## config.mk

```make
export PLATFORM = asap7
export DESIGN_NAME = rsa_result_collector
export DESIGN_NICKNAME = d
export VERILOG_FILES = /design/src/rtl/rsa_result_collector.sv
export SDC_FILE = /design/constraint.sdc
export NUM_CORES = 1
export LEC_CHECK = 0
export BUFFER_PORTS_ARGS = -buffer_cell BUFx2_ASAP7_75t_R
export CAP_MARGIN = 20
export CORE_MARGIN = 3
export CORE_UTILIZATION = 35
export CORNER = WC
export DETAILED_ROUTE_END_ITERATION = 8
export PLACE_DENSITY = 0.55
export REMOVE_ABC_BUFFERS = 1
export SKIP_CTS_REPAIR_TIMING = 1
export SYNTH_ARGS = -nofsm -noshare
export SYNTH_HDL_FRONTEND = slang
export SYNTH_SLANG_ARGS = --single-unit
```

## constraint.sdc

```tcl
# times in ps, capacitances in fF
create_clock -name clk -period 1625 [get_ports clk]
set_input_delay 81.25 -clock clk [delete_from_list [all_inputs] [get_ports clk]]
set_output_delay 81.25 -clock clk [all_outputs]
set_load 2 [all_outputs]
```

## src/rtl/rsa_result_collector.sv

```systemverilog
// Collects the westward result streams of every RSA array row, buffers each
// row in its own small FIFO and round-robins the rows onto one write port,
// storing the result matrix row-major starting at a latched base address.
module rsa_result_collector #(
   parameter int RSA_DW     = 16,
   parameter int ROWS       = 4,
   parameter int COLS       = 4,
   parameter int FIFO_DEPTH = 4,
   parameter int ADDR_W     = 10,
   parameter int ROW_STRIDE = 4
) (
   input  logic                   clk,
   input  logic                   sys_rst,
   input  logic                   start,
   input  logic [ADDR_W-1:0]      base_addr,
   input  logic [ROWS-1:0]        mulres_val,
   input  logic [ROWS*RSA_DW-1:0] mulres,
   output logic                   wr_en,
   input  logic                   wr_ready,
   output logic [ADDR_W-1:0]      wr_addr,
   output logic [RSA_DW-1:0]      wr_data,
   output logic                   busy,
   output logic                   done,
   output logic                   overflow,
   output logic                   err_extra
);

   localparam int CW    = (COLS > 1) ? $clog2(COLS) : 1;
   localparam int AW    = $clog2(COLS + 1);
   localparam int PW    = $clog2(FIFO_DEPTH);
   localparam int NW    = $clog2(FIFO_DEPTH + 1);
   localparam int RW    = (ROWS > 1) ? $clog2(ROWS) : 1;
   localparam int TOTAL = ROWS * COLS;
   localparam int WW    = $clog2(TOTAL + 1);

   typedef enum logic [1:0] {
      S_IDLE,
      S_COLLECT,
      S_DONE
   } state_t;

   state_t state_q, state_d;

   logic [RSA_DW-1:0] fifo_data [ROWS][FIFO_DEPTH];
   logic [CW-1:0]     fifo_col  [ROWS][FIFO_DEPTH];
   logic [PW-1:0]     rd_ptr    [ROWS];
   logic [PW-1:0]     wr_ptr    [ROWS];
   logic [NW-1:0]     fifo_cnt  [ROWS];
   logic [AW-1:0]     arr_cnt   [ROWS];

   logic [WW-1:0]     wr_cnt;
   logic [RW-1:0]     rr_ptr;
   logic [RW-1:0]     grant;
   logic [RW-1:0]     cand;
   logic [RW-1:0]     lock_row;
   logic              lock;
   logic              found;
   logic [ADDR_W-1:0] base_q;
   logic              overflow_q;
   logic              err_q;

   logic [ROWS-1:0]   not_empty;
   logic [ROWS-1:0]   full;
   logic [ROWS-1:0]   push;
   logic [ROWS-1:0]   pop;
   logic [ROWS-1:0]   arr_inc;
   logic [ROWS-1:0]   drop_full;
   logic [ROWS-1:0]   drop_extra;
   logic              in_collect;
   logic              accept_start;
   logic              xfer;
   logic [RSA_DW-1:0] head_data;
   logic [CW-1:0]     head_col;

   assign in_collect   = (state_q == S_COLLECT);
   assign accept_start = (state_q == S_IDLE) && start;
   assign overflow     = overflow_q;
   assign err_extra    = err_q;

   // Per-row FIFO status and the arrival decision: push, drop on full, or drop as unexpected
   always_comb begin
      not_empty  = '0;
      full       = '0;
      push       = '0;
      arr_inc    = '0;
      drop_full  = '0;
      drop_extra = '0;
      for (int r = 0; r < ROWS; r++) begin
         not_empty[r] = (fifo_cnt[r] != '0);
         full[r]      = (fifo_cnt[r] == NW'(FIFO_DEPTH));
         if (mulres_val[r]) begin
            if (!in_collect || (arr_cnt[r] == AW'(COLS))) begin
               drop_extra[r] = 1'b1;
            end else begin
               arr_inc[r] = 1'b1;
               if (full[r] && !pop[r]) begin
                  drop_full[r] = 1'b1;
               end else begin
                  push[r] = 1'b1;
               end
            end
         end
      end
   end

   // Round-robin grant from rr_ptr upward; a stalled grant stays locked so no row can steal it
   always_comb begin
      grant = rr_ptr;
      found = 1'b0;
      cand  = '0;
      for (int i = 0; i < ROWS; i++) begin
         cand = RW'((int'(rr_ptr) + i) % ROWS);
         if (!found && not_empty[cand]) begin
            grant = cand;
            found = 1'b1;
         end
      end
      if (lock) begin
         grant = lock_row;
      end
   end

   // Write port: head of the granted FIFO, address forced to zero when idle
   always_comb begin
      head_data = fifo_data[grant][rd_ptr[grant]];
      head_col  = fifo_col[grant][rd_ptr[grant]];
      wr_en     = in_collect && (|not_empty);
      xfer      = wr_en && wr_ready;
      pop       = '0;
      wr_addr   = '0;
      wr_data   = '0;
      if (xfer) begin
         pop[grant] = 1'b1;
      end
      if (wr_en) begin
         wr_addr = base_q + ADDR_W'(int'(grant) * ROW_STRIDE) + ADDR_W'(head_col);
         wr_data = head_data;
      end
   end

   // FSM next state and status outputs
   always_comb begin
      state_d = state_q;
      busy    = 1'b0;
      done    = 1'b0;
      case (state_q)
         S_IDLE: begin
            if (start) begin
               state_d = S_COLLECT;
            end
         end
         S_COLLECT: begin
            busy = 1'b1;
            if (xfer && (wr_cnt == WW'(TOTAL - 1))) begin
               state_d = S_DONE;
            end
         end
         S_DONE: begin
            done    = 1'b1;
            state_d = S_IDLE;
         end
         default: state_d = S_IDLE;
      endcase
   end

   // FSM state register, write counter, round-robin pointer, grant lock and base latch
   always_ff @(posedge clk) begin
      if (sys_rst) begin
         state_q  <= S_IDLE;
         wr_cnt   <= '0;
         rr_ptr   <= '0;
         base_q   <= '0;
         lock     <= 1'b0;
         lock_row <= '0;
      end else begin
         state_q  <= state_d;
         lock     <= wr_en && !wr_ready;
         lock_row <= grant;
         if (accept_start) begin
            base_q <= base_addr;
            wr_cnt <= '0;
            rr_ptr <= '0;
         end else if (xfer) begin
            wr_cnt <= wr_cnt + WW'(1);
            rr_ptr <= (grant == RW'(ROWS - 1)) ? '0 : grant + RW'(1);
         end
      end
   end

   // FIFO pointers, occupancy, per-row arrival counters and sticky error flags
   always_ff @(posedge clk) begin
      if (sys_rst) begin
         for (int r = 0; r < ROWS; r++) begin
            rd_ptr[r]   <= '0;
            wr_ptr[r]   <= '0;
            fifo_cnt[r] <= '0;
            arr_cnt[r]  <= '0;
         end
         overflow_q <= 1'b0;
         err_q      <= 1'b0;
      end else begin
         for (int r = 0; r < ROWS; r++) begin
            if (accept_start) begin
               rd_ptr[r]   <= '0;
               wr_ptr[r]   <= '0;
               fifo_cnt[r] <= '0;
               arr_cnt[r]  <= '0;
            end else begin
               if (push[r]) begin
                  wr_ptr[r] <= wr_ptr[r] + PW'(1);
               end
               if (pop[r]) begin
                  rd_ptr[r] <= rd_ptr[r] + PW'(1);
               end
               if (push[r] && !pop[r]) begin
                  fifo_cnt[r] <= fifo_cnt[r] + NW'(1);
               end else if (!push[r] && pop[r]) begin
                  fifo_cnt[r] <= fifo_cnt[r] - NW'(1);
               end
               if (arr_inc[r]) begin
                  arr_cnt[r] <= arr_cnt[r] + AW'(1);
               end
            end
         end
         overflow_q <= (accept_start ? 1'b0 : overflow_q) | (|drop_full);
         err_q      <= (accept_start ? 1'b0 : err_q) | (|drop_extra);
      end
   end

   // FIFO storage: result word plus its column tag
   always_ff @(posedge clk) begin
      for (int r = 0; r < ROWS; r++) begin
         if (push[r]) begin
            fifo_data[r][wr_ptr[r]] <= mulres[r*RSA_DW +: RSA_DW];
            fifo_col[r][wr_ptr[r]]  <= arr_cnt[r][CW-1:0];
         end
      end
   end

endmodule

```

==> results.tsv, run 1 <==
metric	value	unit
# fillers	3392	
Placed Cells	2161	
RSZ-0062 raised after global routing	no	
Sum Neg Setup Slack	0	ps
Horiz. Die Dim	32.83	um
crit-path max FO	44	
slowest stage delay, CP	141	ps
initial core utilization	0.3554	
Final Hold Violating Endpoints	0	
Critical Path Start	fifo_cnt[3][0]	
clk root buf	BUFx8	
core footprint	708.7	um^2
clk sinks	352	
CTS tree	done	
Max Root-Sink Buffers	3	
CTS buffer count	22	
DR vias/cell	7.728	
Synth Area per Inst	0.1300	um^2
min-delay src	mulres_val[0]	
critical path arrival	1365	ps
Placement Setup Slack	317.9	ps
# setup viols final	0	
synth warn	1	
status	finished, final reports clean	
wl on M2	2774	um
cell row count	98	
crit path cell chain	AND3x2 > AO22x2 > AO221x2 > AOI221x1 > AO22x2 > OA211x2 > OR4x1 > NAND3x2 > FAx1 > MAJx2 > MAJx2 > OR3x1 > OR2x2 > OR3x1 > XOR2x2 > AND2x2 > BUFx2	
hold slack	5.528	ps
Cell Pwr Density	2264	nW/um^2
Syn-to-layout area delta	7.566	%
Iter 0 DRT Violations	482	
Antenna diodes	0	
max-slew violations	0	
die area	1077	um^2
wire length per cell	2.790	um
DRC viols	0	
Worst VDD drop	0.001365	V
critical path class	reg2out	
clk slew on worst S/H paths	23	ps
Routed WL	6350	um
share of layout cells above drive strength 1	0.3438	
Tot GR Track Use	0.06732	
reg2reg start	fifo_cnt[3][0]	
area leader, netlist	DFFHQNx1	
H-tree Lvls	1	
Syn Inst Count	1937	
nets	2098	
Die Span Y	32.83	um
fin worst setup slack	178.5	ps
HP Class	in2reg	
crit end category	output port	
global route overflow	0	
pin count of the biggest net entering global routing	86	
PortBufs	112	
Final Util	0.3823	
Routed Antenna Nets	0	
commonest non-fill, non-tap cell in the layout	DFFHQNx1	
CP startpoint kind	flip-flop	
Max stage delay cell, worst path	AO221x2	
top-area cell type share of the netlist area	0.4075	
Skew-Pair Late Insertion Delay	138	ps
final period utilization	0.8902	
Pleak	3420	nW
Seq/Total Area, Yosys	0.4075	
Worst-Margin Slew	309.0	ps
Tmin final	1447	ps
top post-synthesis cells by area	DFFHQNx1 41%, AO21x1 10%, NOR2x1 7.3%, AND2x2 5.6%, OA21x2 5.1%	
final RePlAce weighted congestion	0.5776	
DR WL M4	440	um
fin area	270.9	um^2
M3 WL post-DR	2932	um
DP Wirelength	4403	um
vias in the first global route	15070	
DR vias	17590	
Worst Skew	15.77	ps
Max Cap Viol	0	
Post-Syn Area	251.9	um^2
Ports	113	
Required @ worst endpoint	1544	ps
relative slew slack	0.03428	
number of distinct library cells after synthesis	43	
first-pass GRT wire length	9200	um
Design Power	613.3	uW
fin cells	2276	
DR pass1 iterations	4	
Peak Freq	0.6913	GHz
commonest non-fill, non-tap cells in the layout	352 x DFFHQNx1, 300 x AO21x1, 214 x BUFx2, 210 x NOR2x1, 160 x AND2x2	
Yosys reg bits	352	
area of placed instances	255.9	um^2
## kinds of logic (layout without fill, tap and decap cells)
| family | count (synthesis) | in the layout | share of synthesized area |
|---|---|---|---|
| buf+inv | 229 | 322 | 0.06582 |
| fa+ha+maj | 4 | 4 | 0.002374 |
| flops | 352 | 352 | 0.4075 |
| compound gates | 652 | 652 | 0.2705 |
| simple gates | 686 | 686 | 0.2448 |
| xor+xnor | 14 | 14 | 0.008915 |
## critical path, delay by kind of cell (launching register included)
family / cells / cell delay [ps]
AO/OA/AOI/OAI: 5 / 471
XOR/XNOR: 1 / 53
adder cells (fa/ha/maj): 3 / 157
buffers and inverters: 1 / 32
flip-flops: 1 / 127
AND/OR/NAND/NOR: 7 / 380
## power by group
part	switching [mW]	internal, mW	total [mW]	leakage (nW)
clock network	0.0745	0.0861	0.161	191
registers	0.0229	0.259	0.283	1100
logic	0.0719	0.0954	0.169	2130
## sequential cells by signal (all words and copies together), names as in the netlist, 2 cells and up
register,cells
fifo_data,256
fifo_col,32
arr_cnt,12
fifo_cnt,12
base_q,10
rd_ptr,8
wr_ptr,8
wr_cnt,5
lock_row,2
rr_ptr,2
state_q,2
## cells in the mapped netlist, drive strengths merged
| cell type | instances |
|---|---|
| DFFHQN | 352 |
| AO21 | 306 |
| NOR2 | 214 |
| BUF | 166 |
| AND2 | 165 |
| NAND2 | 136 |
| OA21 | 125 |
| OA211 | 86 |
| OR3 | 86 |
| AO221 | 74 |
| INV | 63 |
| AND3 | 41 |
| AOI21 | 40 |
| OR2 | 19 |
| AND4 | 11 |
| OR4 | 10 |
| OAI21 | 8 |
| XOR2 | 8 |
| XNOR2 | 6 |
| NAND3 | 4 |
| AO22 | 3 |
| MAJ | 3 |
| AO32 | 2 |
| AOI221 | 2 |
| OA222 | 2 |
| AO211 | 1 |
| AOI22 | 1 |
| FA | 1 |
| OA22 | 1 |
| OAI22 | 1 |
## final timing paths
| kind | slack (ps) | to | cells after the start |
|---|---|---|---|
| max reg2reg | 462 | fifo_data[2][32] | 11 |
| min reg2reg | 96 | state_q[1] | 1 |
| min | 6 | err_extra | 4 |
| max | 179 | wr_addr[9] | 17 |
## layer usage
metal | global-route usage | part of all wire
M7 | 0 | 0
M6 | 0 | 0
M5 | 0.01426 | 0.032
M4 | 0.01465 | 0.069
M3 | 0.1318 | 0.46
M2 | 0.1656 | 0.44
## layout make-up
class / instances / area [um^2] / area share
inverters: 63 / 2.785 / 0.01028
flip-flops and latches: 352 / 102.6 / 0.3789
multi-input cells: 1356 / 132.6 / 0.4896
clock buffers: 32 / 8.311 / 0.03068
clock inverters: 7 / 1.137 / 0.004198
well taps: 246 / 7.173 / 0.02648
repair buffers: 220 / 16.21 / 0.05985
No activity file was read; power rests on OpenSTA's default activity.
==> inputs of run 2 (changes only) <==
- ABC_AREA: unset -> 1
- BUFFER_PORTS_ARGS: -buffer_cell BUFx2_ASAP7_75t_R -> unset
- DONT_BUFFER_PORTS: unset -> 1
- PLACE_DENSITY: 0.55 -> 0.53
==> run 2 against run 1 <==
  * Critical endpoint unchanged
  * Utilization increased by 0.95 points
  * Design area increased by 2.9%
  * Sequential cell count unchanged
  * Fmax decreased by 2.9%
  * Largest power group is now combinational cells
  * Clock power increased by 4%
  * Routed wire length increased by 3.6%
  * Via count increased by 1.1%
  * Sequential power increased by 8.1%
  * Critical path depth increased by 8
==> results.tsv, run 2 <==
metric	value	unit	change
Die Span Y	32.92	um	was 32.83 um
wire length per cell	2.760	um	was 2.790 um
critical path class	reg2out		unchanged
DP Wirelength	4428	um	was 4403 um
number of distinct library cells after synthesis	38		was 43
Worst Skew	14.55	ps	was 15.77 ps
DR WL M4	550	um	was 440 um
status	finished, final reports clean		unchanged
Worst VDD drop	0.001319	V	was 0.001365 V
first-pass GRT wire length	9342	um	was 9200 um
FFs w/ async S/R, synth	0		unchanged
# setup viols final	0		unchanged
commonest non-fill, non-tap cell in the layout	DFFHQNx1		unchanged
crit end category	output port		unchanged
share of layout cells above drive strength 1	0.2681		was 0.3438
CTS buffer count	22		unchanged
CTS tree	done		unchanged
initial core utilization	0.3566		was 0.3554
Max Root-Sink Buffers	3		unchanged
Sum Neg Setup Slack	0	ps	unchanged
DRC viols	0		unchanged
Yosys reg bits	352		unchanged
Required @ worst endpoint	1544	ps	about the same
top_reg_cell synth	DFFHQNx1		unchanged
Synth Area per Inst	0.1292	um^2	was 0.1300 um^2
final RePlAce weighted congestion	0.5454		was 0.5776
wl on M2	2820	um	was 2774 um
Skew-Pair Late Insertion Delay	135	ps	was 138 ps
top post-synthesis cells by area	DFFHQNx1 40%, NOR2x1 9.9%, NAND2x1 6.9%, OA21x2 6.3%, AO21x1 6.1%		was DFFHQNx1 41%, AO21x1 10%, NOR2x1 7.3%, AND2x2 5.6%, OA21x2 5.1%
DR pass1 iterations	4		unchanged
DR vias/cell	7.460		was 7.728
hold-critical path depth	3		was 4
Tot GR Track Use	0.06943		was 0.06732
Syn Inst Count	1964		was 1,937
Routed WL	6578	um	was 6350 um
H-tree Lvls	1		unchanged
Syn-to-layout area delta	9.861	%	was 7.566%
critical path arrival	1409	ps	was 1365 ps
max-slew violations	0		unchanged
nets	2204		was 2,098
Tmin final	1490	ps	was 1447 ps
DR vias	17780		was 17,590
CP startpoint kind	flip-flop		unchanged
Largest register FFs	256		unchanged
Design Power	919.9	uW	was 613.3 uW
pin count of the biggest net entering global routing	38		was 86
core footprint	711.6	um^2	was 708.7 um^2
Horiz. Die Dim	32.92	um	was 32.83 um
M3 WL post-DR	3051	um	was 2932 um
most instantiated cells after synthesis	352 x DFFHQNx1, 288 x NOR2x1, 199 x NAND2x1		was 352 x DFFHQNx1, 301 x AO21x1, 210 x NOR2x1
RSZ-0062 raised after global routing	no		unchanged
most numerous cell in the Yosys netlist	DFFHQNx1		unchanged
vias in the first global route	15030		was 15,070
Final Hold Violating Endpoints	0		unchanged
Peak Freq	0.6711	GHz	was 0.6913 GHz
Seq/Total Area, Yosys	0.4046		was 0.4075
clk sinks	352		unchanged
clk slew on worst S/H paths	23	ps	about the same
Pleak	3333	nW	was 3420 nW
die area	1084	um^2	was 1077 um^2
global route overflow	0		unchanged
top-area cell type share of the netlist area	0.4046		was 0.4075
Max Cap Viol	0		unchanged
Antenna diodes	0		unchanged
Reg2Reg Depth	21		was 11
clk root buf	BUFx8		unchanged
Cell Pwr Density	3300	nW/um^2	was 2264 nW/um^2
Worst-Margin Slew	269.8	ps	was 309.0 ps
PortBufs	0		was 112
cell row count	98		unchanged
final period utilization	0.9170		was 0.8902
area leader, netlist	DFFHQNx1		unchanged
crit-path max FO	13		was 44
Post-Syn Area	253.7	um^2	was 251.9 um^2
commonest non-fill, non-tap cells in the layout	352 x DFFHQNx1, 288 x NOR2x1, 253 x BUFx2, 199 x NAND2x1, 184 x INVx1		was 352 x DFFHQNx1, 300 x AO21x1, 214 x BUFx2, 210 x NOR2x1, 160 x AND2x2
Ports	113		unchanged
Routed Antenna Nets	0		unchanged
synth warn	1		unchanged
relative slew slack	0.1568		was 0.03428
Iter 0 DRT Violations	248		was 482
HP Class	in2reg		unchanged
run 2: changes by cell type in the layout (fill, tap and decap cells not counted), moves of 78 or more:
cell     before  now
OA211x2      86    4
OAI22x1       1   82
AO21x1      300  178
AND2x2      160   28
INVx1        62  184
OAI21x1       8   90
NOR2x1      210  288
run 2: critical path: stages, from the launching register on:
cell	delay [ps]
DFFHQNx1	164
INVx3	82
OAI21x1	52
AOI21x1	34
NOR2x2	38
NAND2x1	41
NOR2x1	32
AND2x2	41
OAI21x1	23
NAND2x1	19
AOI21x1	91
BUFx2	100
NAND2x1	33
NAND2x2	65
AOI21x1	44
OAI21x1	34
INVx1	33
FAx1	57
NOR2x1	38
OA21x2	44
NAND2x1	38
NOR2x1	34
AND2x2	41
NAND2x1	29
OAI21x1	22
AOI21x1	39
run 2: metal layers:
| layer | vias up | share of wire | track usage |
|---|---|---|---|
| M2 | 10080 | 0.43 | 0.1619 |
| M5 | 2 | 0.024 | 0.01398 |
| M3 | 757 | 0.46 | 0.1348 |
| M6 | 0 | 0 | 0 |
| M4 | 98 | 0.084 | 0.02677 |
| M1 | 6839 | - | - |
| M7 | - | 0 | 0 |
run 2: area by class of cell:
type                       count  area [um^2]
clock buffer                  35        9.171
clock inverter                 5       0.4811
fill                        3418        432.8
inverter                     191        8.500
multi-input combinational   1291        131.1
sequential                   352        102.6
tap                          246        7.173
timing repair buffer         263        19.65
run 2: final timing paths:
kind,start,endpoint,slack [ps]
hold / removal,sys_rst,lock_row[1],6
hold reg to reg,wr_cnt[1],wr_cnt[1],81
setup / recovery,rr_ptr[0],wr_addr[9],135
setup reg to reg,rr_ptr[0],fifo_data[0][6],366
run 2: power by group:
part,switching [mW],internal [mW]
Combinational,0.249,0.194
Clock,0.0743,0.0939
Sequential,0.0311,0.274
Total,0.354,0.562
run 2: per-stage QoR:
stage | utilization | cell area [um^2] | setup WS [ps] | std cells | hold WS (ps)
floorplan | - | 242.2 | 227.0 | 1834 | 72.57
global placement | 0.3549 | 252.5 | 295.5 | 2118 | 75.20
detailed placement | 0.3549 | 252.5 | 275.2 | 2118 | 75.14
CTS | 0.3685 | 262.2 | 124.8 | 2158 | -71.70
global route | 0.3917 | 278.7 | 58.03 | 2383 | 0.2138
finish | 0.3917 | 278.7 | 134.9 | 2383 | 5.783
run 2: kinds of logic (layout without fill, tap and decap cells):
logic type      count (synthesis)  after routing  synth area share
fa+ha+maj                       1              1         0.0008045
buf+inv                       321            494           0.07867
flops                         352            352            0.4046
xor+xnor                        9              9          0.005689
simple gates                  612            612            0.2182
compound gates                669            669            0.2921
